--- config.mk ---
export PLATFORM = ihp-sg13g2
export DESIGN_NAME = dreg_univ_shift
export DESIGN_NICKNAME = d
export VERILOG_FILES = /design/src/rtl/dreg_pkg.sv /design/src/rtl/usr_step.sv /design/src/rtl/dreg_univ_shift.sv
export SDC_FILE = /design/constraint.sdc
export NUM_CORES = 1
export LEC_CHECK = 0
export BUFFER_PORTS_ARGS = -buffer_cell sg13g2_buf_2
export CORE_MARGIN = 22
export CORE_UTILIZATION = 45
export CTS_BUF_LIST = sg13g2_buf_8
export CTS_CLUSTER_DIAMETER = 80
export DETAILED_ROUTE_END_ITERATION = 10
export MAX_ROUTING_LAYER = Metal4
export PLACE_DENSITY = 0.8
export SLEW_MARGIN = 25
export SYNTH_ARGS = -nofsm -noshare
export SYNTH_HDL_FRONTEND = slang
export SYNTH_SLANG_ARGS = --single-unit
--- constraint.sdc ---
create_clock -name clk -period 1 [get_ports clk]
set_clock_uncertainty 0.05 [all_clocks]
set_input_delay 0.1 -clock clk [delete_from_list [all_inputs] [get_ports clk]]
set_output_delay 0.1 -clock clk [all_outputs]
set_load 0.01 [all_outputs]
--- src/rtl/dreg_pkg.sv ---
`default_nettype none
// ============================================================================
//  Module      : dreg_pkg
//  Description : Shared encodings for the universal shift register bank:
//                operation modes and burst-engine FSM states.
//  Revision    : 1.0  initial release
// ============================================================================
package dreg_pkg;

    // Operation modes presented on the mode port
    localparam logic [1:0] MODE_HOLD = 2'b00;
    localparam logic [1:0] MODE_SHR  = 2'b01;
    localparam logic [1:0] MODE_SHL  = 2'b10;
    localparam logic [1:0] MODE_LOAD = 2'b11;

    // Burst engine states
    localparam logic [1:0] ST_IDLE  = 2'b00;
    localparam logic [1:0] ST_SHIFT = 2'b01;
    localparam logic [1:0] ST_DONE  = 2'b10;

    // True for the two modes a burst may be started with
    function automatic logic is_shift_mode(input logic [1:0] m);
        return (m == MODE_SHR) || (m == MODE_SHL);
    endfunction

endpackage
`default_nettype wire

--- src/rtl/usr_step.sv ---
`default_nettype none
// ============================================================================
//  Module      : usr_step
//  Description : Combinational next-value function of the register bank.
//                One step of hold / shift right / shift left / load.
//  Revision    : 1.0  initial release
// ============================================================================
module usr_step
    import dreg_pkg::*;
#(
    parameter int WIDTH = 4
) (
    input  logic [WIDTH-1:0] q,
    input  logic [1:0]       op,
    input  logic             rot,
    input  logic             sin_r,
    input  logic             sin_l,
    input  logic [WIDTH-1:0] d_in,
    output logic [WIDTH-1:0] q_next
);

    // Rotation feeds the bit falling off the far end back in; otherwise serial input
    always_comb begin
        q_next = q;
        case (op)
            MODE_SHR:  q_next = {(rot ? q[0] : sin_r), q[WIDTH-1:1]};
            MODE_SHL:  q_next = {q[WIDTH-2:0], (rot ? q[WIDTH-1] : sin_l)};
            MODE_LOAD: q_next = d_in;
            default:   q_next = q;
        endcase
    end

endmodule
`default_nettype wire

--- src/rtl/dreg_univ_shift.sv ---
`default_nettype none
// ============================================================================
//  Module      : dreg_univ_shift
//  Description : WIDTH-bit universal shift register with synchronous clear and
//                preset, parallel load, shift/rotate, and a counted shift
//                burst engine (start / busy / done).
//  Revision    : 1.0  initial release
// ============================================================================
module dreg_univ_shift
    import dreg_pkg::*;
#(
    parameter int               WIDTH     = 4,
    parameter int               CNT_W     = 3,
    parameter logic [WIDTH-1:0] RESET_VAL = '0
) (
    input  logic             clk,
    input  logic             clr,
    input  logic             preset,
    input  logic             en,
    input  logic [1:0]       mode,
    input  logic             rot,
    input  logic             sin_r,
    input  logic             sin_l,
    input  logic [WIDTH-1:0] d_in,
    input  logic             start,
    input  logic [CNT_W-1:0] shift_cnt,
    output logic [WIDTH-1:0] q_out,
    output logic [WIDTH-1:0] q_bar,
    output logic             sout_r,
    output logic             sout_l,
    output logic             busy,
    output logic             done
);

    localparam logic [CNT_W-1:0] c_CNT_ONE = CNT_W'(1);

    logic [1:0]       r_state;
    logic [1:0]       w_state_next;
    logic [WIDTH-1:0] r_q;
    logic             r_busy;
    logic             r_done;
    logic [CNT_W-1:0] r_cnt;
    logic [1:0]       r_dir_op;
    logic             r_rot;

    logic [WIDTH-1:0] w_q_next;
    logic             w_busy_next;
    logic             w_done_next;
    logic [CNT_W-1:0] w_cnt_next;
    logic [1:0]       w_dir_op_next;
    logic             w_rot_next;
    logic             w_start_ok;
    logic             w_last_step;

    logic [1:0]       w_step_op;
    logic             w_step_rot;
    logic [WIDTH-1:0] w_step_q;

    assign w_start_ok  = start && is_shift_mode(mode);
    assign w_last_step = en && (r_cnt <= c_CNT_ONE);

    // During a burst the step function uses the latched direction and rot;
    // serial inputs stay live in both paths
    assign w_step_op  = (r_state == ST_SHIFT) ? r_dir_op : mode;
    assign w_step_rot = (r_state == ST_SHIFT) ? r_rot    : rot;

    usr_step #(
        .WIDTH (WIDTH)
    ) u_step (
        .q      (r_q),
        .op     (w_step_op),
        .rot    (w_step_rot),
        .sin_r  (sin_r),
        .sin_l  (sin_l),
        .d_in   (d_in),
        .q_next (w_step_q)
    );

    // State register: clear and preset both return the engine to idle
    always_ff @(posedge clk) begin
        if (clr || preset) begin
            r_state <= ST_IDLE;
        end else begin
            r_state <= w_state_next;
        end
    end

    // Next-state logic
    always_comb begin
        w_state_next = r_state;
        case (r_state)
            ST_IDLE: begin
                if (w_start_ok) begin
                    w_state_next = (shift_cnt != '0) ? ST_SHIFT : ST_DONE;
                end
            end
            ST_SHIFT: begin
                if (w_last_step) begin
                    w_state_next = ST_DONE;
                end
            end
            ST_DONE:  w_state_next = ST_IDLE;
            default:  w_state_next = ST_IDLE;
        endcase
    end

    // Output / datapath next values; start edge and done cycle never move q
    always_comb begin
        w_q_next      = r_q;
        w_busy_next   = 1'b0;
        w_done_next   = 1'b0;
        w_cnt_next    = r_cnt;
        w_dir_op_next = r_dir_op;
        w_rot_next    = r_rot;
        case (r_state)
            ST_IDLE: begin
                if (w_start_ok) begin
                    w_dir_op_next = mode;
                    w_rot_next    = rot;
                    w_cnt_next    = shift_cnt;
                    w_busy_next   = (shift_cnt != '0);
                    w_done_next   = (shift_cnt == '0);
                end else if (en) begin
                    w_q_next = w_step_q;
                end
            end
            ST_SHIFT: begin
                w_busy_next = 1'b1;
                if (en) begin
                    w_q_next = w_step_q;
                    if (r_cnt != '0) begin
                        w_cnt_next = r_cnt - c_CNT_ONE;
                    end
                    if (w_last_step) begin
                        w_busy_next = 1'b0;
                        w_done_next = 1'b1;
                    end
                end
            end
            default: begin
                w_q_next = r_q;
            end
        endcase
    end

    // Registered outputs and burst context with clear > preset priority
    always_ff @(posedge clk) begin
        if (clr) begin
            r_q      <= RESET_VAL;
            r_busy   <= 1'b0;
            r_done   <= 1'b0;
            r_cnt    <= '0;
            r_dir_op <= MODE_HOLD;
            r_rot    <= 1'b0;
        end else if (preset) begin
            r_q      <= '1;
            r_busy   <= 1'b0;
            r_done   <= 1'b0;
            r_cnt    <= '0;
        end else begin
            r_q      <= w_q_next;
            r_busy   <= w_busy_next;
            r_done   <= w_done_next;
            r_cnt    <= w_cnt_next;
            r_dir_op <= w_dir_op_next;
            r_rot    <= w_rot_next;
        end
    end

    assign q_out  = r_q;
    assign q_bar  = ~r_q;
    assign sout_r = r_q[0];
    assign sout_l = r_q[WIDTH-1];
    assign busy   = r_busy;
    assign done   = r_done;

endmodule
`default_nettype wire

-- Word-level counts from Yosys, hierarchy flattened
Cells that the tools add are included.
- memory bits (writable): 0
- bits in read-only memories: 0
- output and inout bits: 12
- word-level logic and storage cells: 62
- bits in latches: 0
- memories kept: 0
- input bits: 17
- flip-flop bits (word level): 14
- $add $sub $neg: 1
- bitwise logic cells: 2
- multiplexer cells: 25
- reduce and logical (&&, ||, !) cells: 15
- $mul: 0
- div/mod/pow operators: 0
- equality and inequality tests: 11
- order comparisons: 1
- shifts and indexed selects: 0
- operators by type and width (kind ; number):
    2-to-1 mux 4 bit ; 3
    case mux 4 bit (3 select lines) ; 1
    2-to-1 mux 1 bit ; 9
    2-to-1 mux 3 bit ; 3
    nonzero test 3 bit ; 3
    2-to-1 mux 2 bit ; 4
    case mux 4 bit (2 select lines) ; 1
    equality test 2 x 1 -> 1 bit, second input constant ; 3
    equality test 2 bit, second input constant ; 3
    inequality test 2 bit, second input constant ; 3
    case mux 3 bit (2 select lines) ; 1
    NOT 4 bit ; 1
    case mux 1 bit (2 select lines) ; 2
    case mux 2 bit (2 select lines) ; 1
    AND reduction 2 bit ; 2
    AND reduction 4 bit ; 1
    <= comparator 3 x 1 -> 1 bit, second input constant ; 1
    logical NOT 3 bit ; 1
    inequality test 3 bit, second input constant ; 1
    AND reduction 3 bit ; 1
    subtractor 3 x 1 -> 3 bit, second input constant ; 1
    logical AND 1 bit ; 2
    logical NOT 2 bit ; 1
    logical OR 1 bit ; 2
    other kinds (4) ; 4

-- Depth between registers and ports, before layout
Gate-level depths: netlist of the first run.
- depth after elaboration: 8
- mapped depth: 6
- depth with buffers taken out: 5

-- Cells and area by module
From an unflattened synthesis of the first run, not the netlist that was laid out.
- cells, all modules: 96
- area total of the unflattened synthesis: 1709.2 um^2
- by module, submodules not included (module ; cells an instance ; area each (um^2) ; instances):
    dreg_univ_shift ; 90 ; 1520.5 ; 1
    usr_step ; 6 ; 188.7 ; 1

-- Least setup slack after synthesis of the first run
Ideal clock, no wire load.
- path kind: register to register
- from: register r_state[1]
- to: register r_q[3] (netlist: q_out[3])
- slack: -0.103 ns
- required time: 0.806 ns
- clock period less this slack: 1.103 ns
- stages on the path, launching flop included: 7
- arrival time: 0.910 ns
- buffers on the path: 1
- cells stage by stage: dfrbpq_1 nand2b_2 buf_8 mux2_2 mux2_1 mux2_1 a221oi_1
- longest elaborated chain between the ends: 8
- ends and longest elaborated chain (what ; RTL line ; RTL):
    start: declaration ; dreg_univ_shift.sv:37 ; logic [1:0] r_state;
    start signal: assignment ; dreg_univ_shift.sv:84 ; r_state <= w_state_next;
    equality test 2 x 1 -> 1 bit ; dreg_univ_shift.sv:64, dreg_univ_shift.sv:65, dreg_univ_shift.sv:115 ;
    2-to-1 mux 2 bit or 2-to-1 mux 1 bit (tied branches) ; dreg_univ_shift.sv:64, dreg_univ_shift.sv:65 ;
    equality test 2 bit (tied with other cells) ; usr_step.sv:25 ; case (op)
    case mux 4 bit (3 select lines) ; usr_step.sv:25 ;
    2-to-1 mux 4 bit ; dreg_univ_shift.sv:123, dreg_univ_shift.sv:129 ;
    2-to-1 mux 4 bit ; dreg_univ_shift.sv:117 ; if (w_start_ok) begin
    case mux 4 bit (2 select lines) ; dreg_univ_shift.sv:115 ; case (r_state)
    2-to-1 mux 4 bit ; dreg_univ_shift.sv:155 ; end else if (preset) begin
    end signal: assignment ; dreg_univ_shift.sv:161 ; r_q <= w_q_next;
    end: declaration ; dreg_univ_shift.sv:39 ; logic [WIDTH-1:0] r_q;
Parallel ways exist; a longest one is shown, timed or not. The select of a mux whose other input is x is not followed.
A chain may end at the register's enable or synchronous reset.

-- Worst setup path in the final report of the first run
- from: register r_state[1]
- to: register r_q[0] (netlist: q_out[0])
- longest elaborated chain between the ends: 8
- ends and longest elaborated chain (what ; RTL line):
    equality test 2 x 1 -> 1 bit ; dreg_univ_shift.sv:64, dreg_univ_shift.sv:65, dreg_univ_shift.sv:115
    2-to-1 mux 2 bit or 2-to-1 mux 1 bit (tied branches) ; dreg_univ_shift.sv:64, dreg_univ_shift.sv:65
    equality test 2 bit (tied with other cells) ; usr_step.sv:25
    case mux 4 bit (3 select lines) ; usr_step.sv:25
    2-to-1 mux 4 bit ; dreg_univ_shift.sv:123, dreg_univ_shift.sv:129
    2-to-1 mux 4 bit ; dreg_univ_shift.sv:117
    case mux 4 bit (2 select lines) ; dreg_univ_shift.sv:115
    2-to-1 mux 4 bit ; dreg_univ_shift.sv:155
Parallel ways exist; a longest one is shown, timed or not. The select of a mux whose other input is x is not followed.

==> results of run 1 <==
[area by class of cell]
cell class	instances	area (µm²)
clock buffer	3	70.8
fill	194	1360
tie	14	102
sequential	14	689
clock inverter	1	5.44
inverter	15	87.1
multi-input combinational	82	953
timing repair buffer	57	532
[routing by layer]
metal   part of all wire, %  GRT usage (%)
Metal2                   54           15.3
Metal3                   37           7.11
Metal4                  8.7          0.133
Metal5                    0              -
[cell families (layout without fill, tap and decap cells)]
kind of cell	count (synthesis)	after routing	share of synthesized area [%]
other cells	1	14	0.406
xor+xnor	1	1	0.811
simple gates	40	40	20.3
buf+inv	22	76	10.3
compound gates	31	31	19.4
flops	14	14	38.3
mux	10	10	10.4
[tightest hold or removal path, delay by kind of cell]
family                 cells  cell delay, ns
and+or+nand+nor            1            0.03
buffers and inverters      1            0.06
AOI/OAI and AO/OA          1            0.05
[flip-flops by register name (all words and copies together), names as in the netlist]
signal	cells
done	1
r_dir_op	2
r_cnt	3
busy	1
r_state	2
q_out	4
r_rot	1
[final timing paths]
check,endpoint,start,cells after the start
max,q_out[0],r_state[1],6
max reg2reg,q_out[0],r_state[1],6
min,r_rot,rot,3
min reg2reg,r_rot,r_rot,2
[synth_stat cells, drive strengths merged]
cell type	n	area [µm²]
mux2	10	187
nand3	4	36.3
nor2b	1	9.07
nand4	1	10.9
a21o	4	50.8
nor2	9	65.3
a21oi	11	105
o21ai	7	63.5
a221oi	8	116
buf	7	98.0
dfrbpq	14	686
or3	4	52.6
nand2b	2	29.0
or2	3	27.2
inv	15	87.1
nor3	4	36.3
xor2	1	14.5
nand2	7	50.8
and2	5	45.4
a22oi	1	10.8
tiehi	1	7.26
[power by group through the flow]
stage | clock [mW] | combinational [mW] | sequential (mW)
2_1_floorplan | 0 | 0.134 | 0.816
3_3_place_gp | 0 | 0.218 | 0.816
4_1_cts | 0.369 | 0.240 | 0.812
5_1_grt | 0.385 | 0.290 | 0.815
3_5_place_dp | 0 | 0.225 | 0.818
6_report | 0.362 | 0.267 | 0.813
[what timing repair did]
item | in CTS | in global routing
pin swaps | 10 | 11
resized for setup | 11 | 8
hold endpoints to repair | 0 | 0
setup buffers | 7 | 3
endpoints found under the setup margin | 10 | 12
==> results.cfg, run 1 <==
[status]
status = finished, violations left
violations = setup timing

[timing]
drv_fanout = 0
slew_headroom_pct = 91.8
finalHoldViolCount = 0
max_freq_mhz = 890
period_share_pct = 112
timing.final.ws_setup_ns = -0.124
hold_ws_ns = 0.102
period_needed_ns = 1.12
maxSlewViolCount = 0
setup_viol = 12
max_slew.worst_pin.slew_ns = 0.205
fin_tns_setup_ns = -0.958
rsz0062_at_grt = yes

[grt]
track_usage_pct = 7.47
grt_pass1_vias = 1067
overflow = 0
antenna_found_initial = 0
grt_max_degree = 9
grt_pass1_wl_um = 6620

[route]
drtAntennaViolNets = 0
wl_per_cell_um = 24.2
vias = 1107
wl_um = 4510
drt_first_pass_iters = 4
post_drt_via_cell_ratio = 5.95
drtIter0Drc = 86
drc_errors = 0
drt-metal2-wl_um = 2450
wl_metal3_um = 1660
metal4_length_um = 392

[yosys]
syn_area_mm2 = 0.00179
ys_seq_area_share_pct = 38.3
synth_seq_cells = 14
avgSynthCellArea_um2 = 15.0
yosys.cell_types.count = 27
netlist_instances = 119
yosysWarnings = 1

[clock_network]
numCtsBuffers = 3
hold_buffers = 0
htreeDepth = 1
clkLatencyLatePin_ns = 0.13
max-clock-path-buffers = 2
clock-root-buffer = buf_8
clock-sinks = 14
path_clk_slew_ns = 0.03
cts_tree = built

[die]
start_util_pct = 47.0
die_x_um = 107
core_mm2 = 0.00380
rows = 16
die_y_um = 107
dieArea_mm2 = 0.0115
ioPinCount = 29
taps = 0

[place]
dp.cells = 173
dp_slack_ns = -0.146
globalplace.congestion = 0.596
placed_area_mm2 = 0.00220
io_buffers = 28
dp.final_hpwl_um = 3290

[flow_run]
maxCapViolCount = 0

[critical_path]
end_kind = register
path_class = reg2reg
arrival_ns = 1.07
path_buf_inv = 1
max_stage_delay_ns = 0.19
slowest_stage = dfrbpq_2
rrSetupSlack_ns = -0.12
crit_family = compound AO/OA/AOI/OAI gates
crit_path_start_kind = register
path_cells = nand2b_2 -> mux2_2 -> buf_8 -> a22oi_1 -> o21ai_1 -> a221oi_1
worstPathMaxFanout = 5
crit_required_ns = 0.94

[power]
finalPower_mw = 1.44
power_leakage_nw = 102
p_per_area_mw_per_mm2 = 592
p_seq_share_pct = 56.4
p_sw_uw = 293
max-vdd-ir-drop_v = 0.00878
pwr-share-comb_pct = 18.5
p_int_mw = 1.15
swShare_pct = 20.3
clkPwrFrac_pct = 25.1

[layout]
fin_area_mm2 = 0.00244
finish.utilization_pct = 64.1
most-common-layout-cells = 34 x buf_2, 19 x buf_1, 15 x inv_1, 14 x tiehi, 12 x dfrbpq_1
final_common_cell = buf_2
area_growth_pct = 36.3
fin_cells = 186
layout-drive-gt1-share_pct = 32.3
fin_nets = 204
num_antenna_cells = 0

[worst_hold_path]
min_path_type = in2reg
Note: power is estimated with default switching activity, not from simulation.
==> run 2: changes to the inputs <==
PLACE_DENSITY = 0.73   (was 0.8)
==> run 2 against run 1 <==
  * The flow still finishes with violations (setup timing)
  * Die area did not move
  * Sequential share of layout area decreased by 0.90 points
  * Sequential power hardly changed
  * First-iteration DRC count decreased by 38%
  * Largest power group unchanged
==> results.cfg, run 2 (same netlist as run 1, synthesis figures left out) <==
[clock_network]
max-clock-path-buffers = 2
path_clk_slew_ns = 0.03
numCtsBuffers = 3
clock-root-buffer = buf_8
htreeDepth = 1
cts_tree = built
clock-sinks = 14
clkLatencyLatePin_ns = 0.13

[critical_path]
worstPathMaxFanout = 6
crit_required_ns = 0.95
path_buf_inv = 4
worst-r2r-cell-count = 9
crit_family = simple AND/OR/NAND/NOR gates
timing.rr.end = q_out[0]
cp-startpoint = r_state[1]
path_class = reg2reg
path_cells = buf_8 -> buf_8 -> nor2b_2 -> buf_1 -> or3_1 -> nand4_1 -> buf_4 -> nor3_1 -> a221oi_1
slowest_stage = dfrbpq_2
worstReg2RegStart = r_state[1]
max_stage_delay_ns = 0.19
endpoint = q_out[0]
arrival_ns = 1.16
cp.depth = 9
end_kind = register
rrSetupSlack_ns = -0.20
crit_path_frequent_cell = buf_8
crit_path_start_kind = register

[grt]
overflow = 0
antenna_found_initial = 0
grt_pass1_wl_um = 6800
grt_max_degree = 9
track_usage_pct = 7.85
grt_pass1_vias = 1087

[timing]
period_share_pct = 120
fin_tns_setup_ns = -1.65
finalHoldViolCount = 0
drv_fanout = 0
max_freq_mhz = 831
period_needed_ns = 1.20
timing.final.ws_setup_ns = -0.203
rsz0062_at_grt = yes
setup_viol = 12
maxSlewViolCount = 0
slew_headroom_pct = 92.6
max_slew.worst_pin.slew_ns = 0.185

[layout]
largest_reg_flops = 4
area_growth_pct = 40.8
fin_area_mm2 = 0.00252
fin_nets = 209
layout-drive-gt1-share_pct = 33.5
final_common_cell = buf_2
most-common-layout-cells = 36 x buf_2, 19 x buf_1, 14 x inv_1, 14 x tiehi, 12 x dfrbpq_1
fin_cells = 191
num_antenna_cells = 0

[status]
status = finished, violations left
violations = setup timing

[place]
dp_slack_ns = -0.141
globalplace.congestion = 0.595
dp.final_hpwl_um = 3240
placed_area_mm2 = 0.00219
dp.cells = 172
io_buffers = 28

[die]
rows = 16
dieArea_mm2 = 0.0115
core_mm2 = 0.00380
start_util_pct = 47.0
die_y_um = 107
ioPinCount = 29
taps = 0
die_x_um = 107

[route]
wl_um = 4410
drc_errors = 0
drtIter0Drc = 53
post_drt_via_cell_ratio = 5.71
vias = 1091
drt_first_pass_iters = 4
drtAntennaViolNets = 0
wl_per_cell_um = 23.1

[power]
max-vdd-ir-drop_v = 0.00530
p_seq_share_pct = 56.0
clkPwrFrac_pct = 25.3
p_sw_uw = 292
p_int_mw = 1.16
swShare_pct = 20.2
p_per_area_mw_per_mm2 = 575
pwr-share-comb_pct = 18.6
power_leakage_nw = 99.7

[worst_hold_path]
min_path_type = in2reg

[flow_run]
maxCapViolCount = 0
-- run 2: cell count changes in the layout (fill, tap and decap cells not counted) --
cell,previous run,this run
buf_8,6,9
nor3_1,3,4
buf_2,34,36
nor3_2,1,0
nand2_2,2,1
inv_1,15,14
nand2_1,5,6
inv_2,0,1
-- run 2: worst min path at each step --
stage | from | end | cells past startpoint
after floorplan | clr | q_out[1] | 1
after global placement | rot | r_rot | 3
after detailed placement | rot | r_rot | 3
after CTS | rot | r_rot | 3
after global routing | rot | r_rot | 3
final | rot | r_rot | 3
-- run 2: repair_timing --
item	4_1_cts	5_1_grt
hold buffers	0	0
setup buffers	16	4
endpoints found under the setup margin	10	14
pin swaps	13	7
resized for setup	9	16
-- run 2: cell type report --
type                    count  area [µm²]
multi-input cells          82         942
clock inverters             1        5.44
flip-flops and latches     14         689
clock buffers               3        70.8
tie cells                  14         102
inverters                  15        88.9
repair buffers             62         621
fillers                   186        1280
-- run 2: metal layers --
layer / GRT usage [%] / wire length (µm) / vias up
Metal1: - / - / 555
Metal2: 15.8 / 2440 / 488
Metal3: 7.70 / 1680 / 48
Metal4: 0.0883 / 291 / 0
Metal5: - / 0 / -
-- run 2: power by group through the flow --
stage	sequential [mW]	combinational (mW)	clock, mW
6_report	0.811	0.270	0.367
5_1_grt	0.814	0.294	0.397
4_1_cts	0.811	0.251	0.377
3_5_place_dp	0.818	0.226	0
3_3_place_gp	0.817	0.220	0
2_1_floorplan	0.816	0.134	0
-- run 2: worst min-delay path: cells and delay by family --
kind | cells | cell delay [ns]
buffers and inverters | 1 | 0.06
and+or+nand+nor | 1 | 0.04
AOI/OAI and AO/OA | 1 | 0.05
-- run 2: stage by stage --
| stage | total power, mW | hold slack, ns | utilization (%) |
|---|---|---|---|
| 2_1_floorplan | 0.950 | 0.0999 | - |
| 3_3_place_gp | 1.04 | 0.235 | 57.5 |
| 3_5_place_dp | 1.04 | 0.241 | 57.5 |
| 4_1_cts | 1.44 | 0.105 | 63.9 |
| 5_1_grt | 1.50 | 0.122 | 66.2 |
| 6_report | 1.45 | 0.105 | 66.2 |
==> run 3: changes to the inputs <==
CORE_AREA = 22 22 85 88   (was not set)
CORE_MARGIN = not set   (was 22)
CORE_UTILIZATION = not set   (was 45)
DIE_AREA = 0 0 107 110   (was not set)
PLACE_DENSITY = 0.72   (was 0.73)
SYNTH_HIERARCHICAL = 1   (was not set)
==> run 3 against run 2 <==
  * The run still ends with setup timing unresolved
  * First-iteration DRC count decreased by 32%
  * Core utilization decreased by 11 points
  * Routed wire length decreased by 17%
  * Clock-buffer cell count unchanged
  * Global-route usage decreased by 1.8 points
  * Design area decreased by 11%
  * Hold slack got worse by 0.016 ns
  * Critical path type unchanged
  * Via count decreased by 22%
  * Non-clock buffer count decreased by 18
  * Total power decreased by 2.8%
  * Worst setup slack improved by 0.048 ns
  * Largest cell class unchanged
==> results.cfg, run 3 <==
[timing]
maxSlewViolCount = 0
setup_viol = 9
max_freq_mhz = 866
period_needed_ns = 1.16
period_share_pct = 116
rsz0062_at_grt = yes
slew_headroom_pct = 92.2
max_slew.worst_pin.slew_ns = 0.197
drv_fanout = 0
timing.final.ws_setup_ns = -0.155
finalHoldViolCount = 0

[critical_path]
crit_required_ns = 0.96
worstPathMaxFanout = 4
end_kind = register
crit_path_start_kind = register
path_class = reg2reg
arrival_ns = 1.12

[die]
start_util_pct = 42.3
core_mm2 = 0.00404
die_x_um = 107
rows = 17
taps = 0
die_y_um = 110
ioPinCount = 29
dieArea_mm2 = 0.0118

[yosys]
synth_top_area_cell = dfrbpq_1
yosys-top-cells-count = 14 x dfrbpq_1, 14 x inv_1, 9 x a21oi_1, 6 x mux2_1, 6 x nor3_1
avgSynthCellArea_um2 = 17.8
yosysWarnings = 4
ys_seq_area_share_pct = 40.1
netlist_instances = 96
netlist_top_cells_area = dfrbpq_1 40%, mux4_1 8.9%, mux2_1 6.4%
syn_area_mm2 = 0.00171
synth_seq_cells = 14
yosys.cell_types.count = 27
synth.top_cell.area_share_pct = 40.1
synth-main-ff-cell = dfrbpq_1

[clock_network]
max-clock-path-buffers = 2
path_clk_slew_ns = 0.03
clock-root-buffer = buf_8
hold_buffers = 0
clock-sinks = 14
cts_tree = built
htreeDepth = 1
clkLatencyLatePin_ns = 0.13
numCtsBuffers = 3

[grt]
grt_pass1_vias = 896
grt_pass1_wl_um = 5570
antenna_found_initial = 0
overflow = 0
grt_max_degree = 9
track_usage_pct = 6.09

[route]
post_drt_via_cell_ratio = 5.57
drtAntennaViolNets = 0
wl_um = 3640
drt_first_pass_iters = 4
drtIter0Drc = 36
vias = 852
drc_errors = 0
wl_per_cell_um = 23.8

[power]
max-vdd-ir-drop_v = 0.00603
power_leakage_nw = 124
finalPower_mw = 1.41
p_per_area_mw_per_mm2 = 627

[layout]
finish.utilization_pct = 55.5
largest_reg_flops = 4
num_antenna_cells = 0
fin_cells = 153
layout-drive-gt1-share_pct = 34.6
area_growth_pct = 31.3
final_common_cell = buf_2
fin_nets = 171
most-common-layout-cells = 32 x buf_2, 15 x inv_1, 14 x tiehi, 12 x dfrbpq_1, 9 x buf_1

[place]
dp.final_hpwl_um = 3020
io_buffers = 28
dp.cells = 144
dp_slack_ns = -0.164
globalplace.congestion = 0.606

[worst_hold_path]
min_path_type = in2reg

[flow_run]
maxCapViolCount = 0

[status]
violations = setup timing
status = finished, violations left
run 3: layout make-up:
type,instances,area [µm²]
fillers,234,1800
multi-input cells,63,875
flip-flops and latches,14,689
repair buffers,44,426
tie cells,14,102
inverters,14,76.2
clock buffers,3,70.8
clock inverters,1,5.44
run 3: repair_timing:
item	in CTS	in global routing
resized for setup	2	13
setup endpoints to repair	6	11
setup buffers	3	3
pin swaps	3	5
run 3: kinds of logic after synthesis:
kind of cell	count (synthesis)	synth area share, %
simple gates	30	18.2
buf+inv	18	9.34
mux	13	18.8
xor+xnor	3	2.55
flops	14	40.1
compound gates	17	10.6
other cells	1	0.425
run 3: stage by stage:
step	hold WS, ns	instance area (µm²)	setup TNS, ns
after floorplan	0.103	1810	-0.937
after global placement	0.226	2060	-0.409
after detailed placement	0.227	2060	-0.617
after CTS	0.0880	2150	-0.631
after global routing	0.0980	2240	-1.40
final	0.0898	2240	-0.884
run 3: per-layer routing:
metal / wire length, µm / up-vias / share of wire (%) / global-route usage (%)
Metal2: 2010 / 377 / 55 / 11.9
Metal4: 90 / 0 / 2.5 / 0
Metal5: 0 / - / 0 / -
Metal3: 1540 / 22 / 42 / 6.27
Metal1: - / 453 / - / -
run 3: where the power goes:
group	internal (mW)	switching (mW)	total, mW
Clock	0.225	0.129	0.354
Combinational	0.134	0.112	0.245
Sequential	0.792	0.0167	0.808
Total	1.15	0.258	1.41
run 3: critical path: stages, from the launching register on:
cell and delay, ns:
dfrbpq_2 0.18, nand2b_2 0.12, buf_2 0.09, mux2_2 0.18, mux4_1 0.24, inv_1 0.04
mux2_1 0.09, a21oi_1 0.05
run 3: final timing paths:
kind | start | end | slack [ns] | cells past startpoint
worst min-delay path | clr | q_out[1] | 0.09 | 2
worst max register to register | r_state[1] | q_out[2] | -0.16 | 7
worst min register to register | r_rot | r_rot | 0.26 | 2
worst max-delay path | r_state[1] | q_out[2] | -0.16 | 7
